[config.mk]
export PLATFORM = ihp-sg13g2
export DESIGN_NAME = aes_selftest_sequencer
export DESIGN_NICKNAME = d
export VERILOG_FILES = /design/src/rtl/aes_selftest_sequencer.sv
export SDC_FILE = /design/constraint.sdc
export NUM_CORES = 1
export LEC_CHECK = 0
export BUFFER_PORTS_ARGS = -buffer_cell sg13g2_buf_2
export CORE_AREA = 25 25 338 341
export DETAILED_ROUTE_END_ITERATION = 7
export DIE_AREA = 0 0 363 366
export GPL_TIMING_DRIVEN = 0
export PLACE_DENSITY_LB_ADDON = 0.3
export SYNTH_ARGS = -nofsm -noshare
export SYNTH_HDL_FRONTEND = slang
export SYNTH_SLANG_ARGS = --single-unit
export TNS_END_PERCENT = 10
[constraint.sdc]
create_clock -name clk -period 2.37 [get_ports clk]
set_input_delay 0.1185 -clock clk [delete_from_list [all_inputs] [get_ports clk]]
set_output_delay 0.1185 -clock clk [all_outputs]
set_load 0.01 [all_outputs]
[src/rtl/aes_selftest_sequencer.sv]
// rtl/aes_selftest_sequencer.sv - known-answer self-test sequencer for an AES core
//
// Walks a ROM of known-answer vectors for every key size enabled in NK_MASK.
// Each vector is first encrypted and then decrypted by the attached core, and
// both results are checked against the ROM contents.
//
// Ports:
//   clk, reset        rising-edge clock, asynchronous active-low reset
//   start             one-cycle pulse that starts a run (ignored while busy)
//   vec_nk, vec_addr  ROM key-size select and vector index
//   vec_key/pt/ct     ROM data: left-aligned key, plaintext, expected ciphertext
//   core_*            start/done handshake, mode, key size, key and data to the core
//   busy, done        run in progress / run finished (done holds until next start)
//   pass_encrypt/decrypt, fail_count, fail_vec, timeout   run results
module aes_selftest_sequencer #(
    parameter int         NUM_VECTORS = 4,
    parameter int         ADDR_W      = 2,
    parameter logic [2:0] NK_MASK     = 3'b111,
    parameter int         TIMEOUT     = 64
) (
    input  logic              clk,
    input  logic              reset,
    input  logic              start,
    output logic [1:0]        vec_nk,
    output logic [ADDR_W-1:0] vec_addr,
    input  logic [255:0]      vec_key,
    input  logic [127:0]      vec_pt,
    input  logic [127:0]      vec_ct,
    output logic              core_start,
    output logic              core_decrypt,
    output logic [1:0]        core_nk,
    output logic [255:0]      core_key,
    output logic [127:0]      core_din,
    input  logic              core_done,
    input  logic [127:0]      core_dout,
    output logic              busy,
    output logic              done,
    output logic              pass_encrypt,
    output logic              pass_decrypt,
    output logic [7:0]        fail_count,
    output logic [ADDR_W-1:0] fail_vec,
    output logic              timeout
);

    localparam int                CNT_W     = $clog2(TIMEOUT + 1);
    localparam logic [CNT_W-1:0]  CNT_LAST  = CNT_W'(TIMEOUT - 1);
    localparam logic [ADDR_W-1:0] ADDR_LAST = ADDR_W'(NUM_VECTORS - 1);

    typedef enum logic [2:0] {
        IDLE, FETCH, ENC_GO, ENC_WAIT, DEC_GO, DEC_WAIT, NEXT, FIN
    } state_t;

    state_t state, state_next;

    logic [127:0]     pt_r;
    logic [127:0]     ct_r;
    logic [CNT_W-1:0] wait_cnt;
    logic             enc_failed;
    logic             dec_failed;
    logic             any_failed;

    logic [1:0]   first_nk;
    logic [1:0]   nk_next;
    logic         nk_more;
    logic         in_wait;
    logic         got_done;
    logic         expired;
    logic         op_end;
    logic         op_fail;
    logic [127:0] expected;

    // Lowest enabled key size starts the run.
    always_comb begin
        first_nk = 2'd0;
        if (NK_MASK[0])      first_nk = 2'd0;
        else if (NK_MASK[1]) first_nk = 2'd1;
        else if (NK_MASK[2]) first_nk = 2'd2;
    end

    // Next enabled key size above the current one, if any.
    always_comb begin
        nk_more = 1'b0;
        nk_next = vec_nk;
        case (vec_nk)
            2'd0: begin
                if (NK_MASK[1]) begin
                    nk_more = 1'b1;
                    nk_next = 2'd1;
                end else if (NK_MASK[2]) begin
                    nk_more = 1'b1;
                    nk_next = 2'd2;
                end
            end
            2'd1: begin
                if (NK_MASK[2]) begin
                    nk_more = 1'b1;
                    nk_next = 2'd2;
                end
            end
            default: ;
        endcase
    end

    // A done arriving in the final wait cycle wins over the timeout.
    assign in_wait  = (state == ENC_WAIT) || (state == DEC_WAIT);
    assign got_done = in_wait && core_done;
    assign expired  = in_wait && !core_done && (wait_cnt == CNT_LAST);
    assign op_end   = got_done || expired;
    assign expected = (state == DEC_WAIT) ? pt_r : ct_r;
    assign op_fail  = expired || (got_done && (core_dout != expected));

    assign core_din = core_decrypt ? ct_r : pt_r;

    always_ff @(posedge clk or negedge reset) begin
        if (!reset) state <= IDLE;
        else        state <= state_next;
    end

    always_comb begin
        state_next = state;
        core_start = 1'b0;
        busy       = (state != IDLE) && (state != FIN);
        case (state)
            IDLE:     if (start) state_next = (NK_MASK == 3'b000) ? FIN : FETCH;
            FETCH:    state_next = ENC_GO;
            ENC_GO: begin
                core_start = 1'b1;
                state_next = ENC_WAIT;
            end
            ENC_WAIT: if (op_end) state_next = DEC_GO;
            DEC_GO: begin
                core_start = 1'b1;
                state_next = DEC_WAIT;
            end
            DEC_WAIT: if (op_end) state_next = NEXT;
            NEXT:     state_next = ((vec_addr != ADDR_LAST) || nk_more) ? FETCH : FIN;
            FIN:      state_next = IDLE;
            default:  state_next = IDLE;
        endcase
    end

    always_ff @(posedge clk or negedge reset) begin
        if (!reset) begin
            vec_nk       <= 2'd0;
            vec_addr     <= '0;
            core_decrypt <= 1'b0;
            core_nk      <= 2'd0;
            core_key     <= '0;
            pt_r         <= '0;
            ct_r         <= '0;
            wait_cnt     <= '0;
            done         <= 1'b0;
            pass_encrypt <= 1'b0;
            pass_decrypt <= 1'b0;
            fail_count   <= 8'd0;
            fail_vec     <= '0;
            timeout      <= 1'b0;
            enc_failed   <= 1'b0;
            dec_failed   <= 1'b0;
            any_failed   <= 1'b0;
        end else begin
            case (state)
                IDLE: begin
                    if (start) begin
                        vec_nk       <= first_nk;
                        vec_addr     <= '0;
                        done         <= 1'b0;
                        pass_encrypt <= 1'b0;
                        pass_decrypt <= 1'b0;
                        fail_count   <= 8'd0;
                        fail_vec     <= '0;
                        timeout      <= 1'b0;
                        enc_failed   <= 1'b0;
                        dec_failed   <= 1'b0;
                        any_failed   <= 1'b0;
                        // With no key sizes enabled the run is vacuously passing.
                        if (NK_MASK == 3'b000) begin
                            done         <= 1'b1;
                            pass_encrypt <= 1'b1;
                            pass_decrypt <= 1'b1;
                        end
                    end
                end
                FETCH: begin
                    core_key     <= vec_key;
                    pt_r         <= vec_pt;
                    ct_r         <= vec_ct;
                    core_nk      <= vec_nk;
                    core_decrypt <= 1'b0;
                end
                ENC_GO, DEC_GO: wait_cnt <= '0;
                ENC_WAIT, DEC_WAIT: begin
                    if (!op_end) wait_cnt <= wait_cnt + 1'b1;
                    if (expired) timeout <= 1'b1;
                    if (op_fail) begin
                        if (state == ENC_WAIT) enc_failed <= 1'b1;
                        else                   dec_failed <= 1'b1;
                        if (fail_count != 8'hff) fail_count <= fail_count + 8'd1;
                        if (!any_failed) begin
                            any_failed <= 1'b1;
                            fail_vec   <= vec_addr;
                        end
                    end
                    // Mode flips only once the encrypt operation is finished.
                    if (op_end && (state == ENC_WAIT)) core_decrypt <= 1'b1;
                end
                NEXT: begin
                    if (vec_addr != ADDR_LAST) begin
                        vec_addr <= vec_addr + 1'b1;
                    end else begin
                        vec_addr <= '0;
                        if (nk_more) begin
                            vec_nk <= nk_next;
                        end else begin
                            done         <= 1'b1;
                            pass_encrypt <= !enc_failed;
                            pass_decrypt <= !dec_failed;
                        end
                    end
                end
                default: ;
            endcase
        end
    end

endmodule

==> results of run 1 <==
-- how the worst min path moves through the flow --
stage,from,to,slack (ps)
2_1_floorplan,vec_ct[0],ct_r[0],210
3_3_place_gp,wait_cnt[6],wait_cnt[6],260
3_5_place_dp,wait_cnt[6],wait_cnt[6],270
4_1_cts,core_done,timeout,90
5_1_grt,core_done,wait_cnt[5],120
6_report,core_done,wait_cnt[5],140
-- cells by family (layout without fill, tap and decap cells) --
kind of cell              count (synthesis)  count (layout)  share of synthesized area (%)
buffers and inverters                   235            2106                           3.85
AOI/OAI and AO/OA                       211             211                           4.62
and+or+nand+nor                         334             334                           6.54
muxes                                   630             630                           24.5
other                                     0               1                              0
xor gates and xnor gates                103             103                           3.20
DFF                                     546             546                           57.3
-- state kept, by name, summed over array words and instances, names as in the netlist, 2 cells and up --
signal,flops
wait_cnt,7
fail_vec,2
core_nk,2
core_key,256
state,3
pt_r,128
vec_nk,2
fail_count,8
ct_r,128
vec_addr,2
-- synthesized netlist by cell type --
cell	instances
inv_1	109
nor4_2	6
a22oi_1	37
o21ai_1	114
or4_2	1
nor2_1	32
nand2_1	107
nor3_1	13
buf_16	2
xor2_1	66
buf_4	5
and2_1	12
nor2b_1	39
nor4_1	22
a21o_1	7
buf_1	101
and3_1	3
nand4_1	33
dfrbpq_1	546
xnor2_1	37
nand2b_1	19
buf_2	8
nand3_1	15
mux2_1	630
and4_1	6
nand2_2	1
or2_1	15
buf_8	10
a21oi_1	25
a221oi_1	28
or4_1	5
nand3b_1	5
-- power groups by stage --
stage	registers, mW	logic, mW	clock network (mW)
global route	21.6	19.1	9.37
CTS	21.0	17.6	8.95
floorplan	20.8	8.64	0
detailed placement	21.0	16.7	0
finish	21.3	18.3	9.13
global placement	21.2	16.1	0
-- routing by layer --
metal	routed length, um	vias up	GRT usage, %
Metal4	17300	75	2.74
Metal1	-	11500	-
Metal5	1600	-	0.449
Metal2	96100	13500	45.6
Metal3	94100	1746	31.5
-- layout make-up --
cell class	count	area share, %
timing repair buffer	1776	28.0
sequential	546	37.6
buffer	123	1.83
inverter	109	0.833
antenna	1	0.00764
clock buffer	98	6.24
multi-input combinational	1278	25.6
-- through the flow --
stage                     util (%)  setup TNS (ps)
after floorplan                  -               0
after global placement        57.3        -2349840
after detailed placement      58.7          -24440
after CTS                     72.4           -3910
after global routing          72.7           -4850
final                         72.7           -3950
-- worst reg2reg max path: stages (launching register included) --
cell      delay (ps)
dfrbpq_2         190
buf_8             70
nand3b_1         110
buf_4            120
buf_16            80
buf_16            80
buf_16            70
buf_16            80
buf_16            80
buf_16            70
buf_2            150
nor4_2           200
nand4_1          320
a221oi_1         190
and4_1           210
nand4_1          220
buf_4            170
a21oi_1           80
nand3b_1         100
-- repair_timing --
action,in CTS,in global routing
cloned,0,0
endpoints found under the setup margin,55,81
endpoints found under the hold margin,513,0
pin swaps,29,22
hold buffers,513,0
gates resized for setup,60,30
setup buffers,18,11
==> results.ini, run 1 <==
[status]
outcome = complete, but fails checks
violations = fanout limit, setup timing

[yosys]
synth_top_area_share_pct = 57.3
syn_inst = 2059
ys_ff_latch = 546
ys.warnings.count = 1
yosys-top-cells-area = dfrbpq_1 (57%), mux2_1 (24%), o21ai_1 (2.2%)
syn-cell-area_sq_um = 46700
synth_nets = 2703
synth_top_area_cell = dfrbpq_1
synth_cell_type_count = 32
yosysSeqAreaShare_pct = 57.3
synth_area_per_cell_sq_um = 22.7

[timing]
rsz0062_at_grt = yes
finalMaxSlewViolations = 0
slew-limit-headroom_pct = 78.5
finClkSkew_ps = 9.22
fin_crit_ps = 2710
worst_slew_pin_slew_ps = 539
whs_ps = 145
period_share_pct = 114
fin_ws_ps = -337
drv_fanout = 1
setup_viol = 13
fmax_mhz = 369
hold_violations = 0

[place]
placed_cells = 3295
port_buffers = 1049
post-place-ws_ps = -1770
post_dp_cell_area_sq_um = 57600
dp_hpwl_mm = 156
routabilityCongestion = 0.666

[drt]
vias = 26800
drcViolationCount = 0
viasPerCell = 6.82
firstDrtPassIters = 5
wl_mm = 209
drtAntennaViolNets = 0
dr.first_iter.drc_count = 2732
wl_per_cell_um = 53.2

[grt]
grt_max_degree = 17
track_usage_pct = 19.7
grt_pass1_wl_mm = 275
grt_pass1_vias = 26500
grt_overflow = 0
antenna_found_initial = 6

[setup_path]
crit_arrival_ps = 2920
startpoint_type = register
worstSetupStartpoint = state[2]
reg2reg_depth = 18
crit_required_ps = 2580
r2r_end = fail_count[5]
r2r_setup_slack_ps = -340
cp_max_fo = 8
crit_chain = buf_8, nand3b_1, buf_4, buf_16, buf_16, buf_16, buf_16, buf_16, buf_16, buf_2, nor4_2, nand4_1, a221oi_1, and4_1, nand4_1, buf_4, a21oi_1, nand3b_1
endpoint_kind = register
slowest_delay_ps = 320
critPathBufInv = 10
cp_top_family = simple AND/OR/NAND/NOR gates
setup.worst_path.class = register to register
r2r-start = state[2]
cp_num_cells = 18
endpoint = fail_count[5]
cp_common_cell = buf_16
slowest_stage = nand4_1

[pwr]
switchingPower_mw = 14.9
p_clk_share_pct = 18.7
power.leakage_nw = 2480
pwr-share-comb_pct = 37.5
vdd_drop_max_uv = 12400
intPower_mw = 33.9
power_density_nw_per_um2 = 684
fin_total_pwr_mw = 48.8
p_seq_share_pct = 43.8
swShare_pct = 30.5

[layout]
multi_input_area_sq_um = 18200
fillCellCount = 3626
layout_common_cells = buf_2 (1,070), mux2_1 (629), dfrbpq_1 (543)
stdcell_count = 3931
seq_area_sq_um = 26800
layout-drive-gt1-share_pct = 31.1
final_common_cell = buf_2
finalInstanceArea_sq_um = 71200
area_delta_synth_final_pct = 52.6
fin_nets = 4564

[cts]
tritoncts = done
cts.sinks = 546
cts-root-buf = buf_16
clock_latency_ps = 340
cts_buffers = 86
cts_max_path_buffers = 3
clkTransAtPathRegs_ps = 30
cts.htree.levels = 4

[min_path]
hold_class = input pin to register
worstHoldPathCells = 3

[floorplanning]
ios = 1051
tapCellCount = 0
coreArea_sq_um = 98000
die_y_um = 366
die-area_sq_um = 133000
start_util_pct = 47.6
die_w_um = 363
row_count = 83

[run]
cap_violations = 0

Power figures use the tool's default switching activity.
==> run 2, diff against run 1 <==
--- a/config.mk
+++ b/config.mk
@@ -10,8 +10,7 @@
 export DETAILED_ROUTE_END_ITERATION = 7
 export DIE_AREA = 0 0 363 366
 export GPL_TIMING_DRIVEN = 0
-export PLACE_DENSITY_LB_ADDON = 0.3
+export PLACE_DENSITY = 0.88
 export SYNTH_ARGS = -nofsm -noshare
 export SYNTH_HDL_FRONTEND = slang
 export SYNTH_SLANG_ARGS = --single-unit
-export TNS_END_PERCENT = 10
==> results.ini, run 2 (same netlist as run 1, synthesis figures left out) <==
[layout]
top_regs = core_key (256), ct_r (128), pt_r (128)
regMostFlops = core_key
fin_nets = 4562
final_common_cell = buf_2
finalInstanceArea_sq_um = 70900
area_delta_synth_final_pct = 51.9
layout-drive-gt1-share_pct = 31.1
largest_register_ffs = 256
fillCellCount = 3395
layout_common_cells = buf_2 (1,077), mux2_1 (630), dfrbpq_1 (543)

[cts]
clock_latency_ps = 350
clkTransAtPathRegs_ps = 30
cts_buffers = 86
tritoncts = done
cts_max_path_buffers = 3
cts-root-buf = buf_16
cts.sinks = 546
cts.htree.levels = 4

[pwr]
swShare_pct = 32.8
intPower_mw = 33.8
power.leakage_nw = 2540
vdd_drop_max_uv = 18100
p_seq_share_pct = 43.3
power_density_nw_per_um2 = 709
switchingPower_mw = 16.5
p_clk_share_pct = 18.5
pwr-share-comb_pct = 38.1

[setup_path]
endpoint_kind = register
setup.worst_path.class = register to register
crit_required_ps = 2580
cp_max_fo = 8
cp_common_cell = buf_8
slowest_stage = nand4_1
cp_top_family = buffers and inverters
crit_arrival_ps = 2980
slowest_delay_ps = 330
crit_chain = nand3b_1, buf_4, buf_8, buf_8, buf_4, buf_8, buf_8, mux2_1, xnor2_1, nand4_1, nor4_2, buf_2, and4_1, buf_8, buf_16, buf_1, or4_1, nand3b_1
critPathBufInv = 10
startpoint_type = register

[drt]
wl_mm = 242
dr.first_iter.drc_count = 4305
vias = 30100
viasPerCell = 7.65
drcViolationCount = 0
wl_per_cell_um = 61.7
firstDrtPassIters = 5
drtAntennaViolNets = 0

[place]
dp_hpwl_mm = 162
port_buffers = 1049
post-place-ws_ps = -1480
post_dp_cell_area_sq_um = 57600
routabilityCongestion = 0.686

[run]
cap_violations = 0

[timing]
drv_fanout = 1
fmax_mhz = 360
whs_ps = 132
period_share_pct = 117
finClkSkew_ps = 10.5
setup_viol = 13
finalMaxSlewViolations = 0
fin_ws_ps = -407
slew-limit-headroom_pct = 79.1
fin_crit_ps = 2780
worst_slew_pin_slew_ps = 524
hold_violations = 0
rsz0062_at_grt = yes

[status]
violations = fanout limit, setup timing
outcome = complete, but fails checks

[grt]
grt_pass1_vias = 27900
antenna_found_initial = 6
grt_pass1_wl_mm = 311
grt_overflow = 0
track_usage_pct = 22.6
grt_max_degree = 17

[floorplanning]
start_util_pct = 47.6
coreArea_sq_um = 98000
ios = 1051
die-area_sq_um = 133000
tapCellCount = 0
die_w_um = 363
row_count = 83
die_y_um = 366

[min_path]
hold_class = input pin to register

## run 2: changes by cell type in the layout (fill, tap and decap cells not counted), sizes merged
cell       before   now
antennanp       1     4
buf          1484  1482
## run 2: final timing paths
kind	cells after the start	slack (ps)	to	start
max reg2reg	18	-410	fail_count[4]	state[1]
min reg2reg	1	290	wait_cnt[6]	wait_cnt[6]
max	18	-410	fail_count[4]	state[1]
max in group asynchronous	8	590	core_key[147]	reset
min in group asynchronous	3	540	pt_r[89]	reset
min	3	130	wait_cnt[5]	core_done
## run 2: timing repair
action / in CTS / in global routing
hold buffers: 512 / 1
gates resized for setup: 47 / 20
setup buffers: 20 / 6
setup endpoints to repair: 33 / 149
pin swaps: 26 / 19
endpoints found under the hold margin: 512 / 1
## run 2: final cells by class
type                            count  area, sq um  area share [%]
Inverter                          109          593           0.837
Buffer                            122         1130            1.60
Sequential cell                   546        26800            37.7
Clock buffer                       98         4450            6.27
Antenna cell                        4         21.8          0.0307
Timing Repair Buffer             1775        19700            27.9
Multi-Input combinational cell   1278        18200            25.7
## run 2: worst register-to-register path, stage delays in order, from the launching register on
cell	delay (ps)
dfrbpq_2	190
nand3b_1	80
buf_4	110
buf_8	80
buf_8	70
buf_4	160
buf_8	120
buf_8	120
mux2_1	210
xnor2_1	190
nand4_1	330
nor4_2	190
buf_2	150
and4_1	190
buf_8	100
buf_16	70
buf_1	80
or4_1	100
nand3b_1	100
## run 2: layer usage
metal	track usage [%]	up-vias	wire [um]
Metal5	0.784	-	4560
Metal4	7.03	395	37200
Metal3	34.6	3603	102000
Metal2	50.1	14600	98200
Metal1	-	11400	-
## run 2: power by group through the flow
stage | clock (mW) | combinational [mW] | sequential [mW]
2_1_floorplan | 0 | 8.64 | 20.8
3_3_place_gp | 0 | 16.1 | 21.2
3_5_place_dp | 0 | 16.8 | 21.1
4_1_cts | 8.97 | 17.7 | 21.1
5_1_grt | 9.50 | 19.7 | 21.9
6_report | 9.32 | 19.2 | 21.8
## run 2: metrics by stage
| stage | util (%) | setup TNS [ps] | cells | total power [mW] |
|---|---|---|---|---|
| floorplan | - | 0 | 2059 | 29.5 |
| global placement | 57.3 | -2399960 | 3108 | 37.4 |
| detailed placement | 58.7 | -19210 | 3297 | 37.9 |
| CTS | 72.2 | -4100 | 3923 | 47.8 |
| global route | 72.3 | -5800 | 3932 | 51.1 |
| finish | 72.3 | -4560 | 3932 | 50.3 |
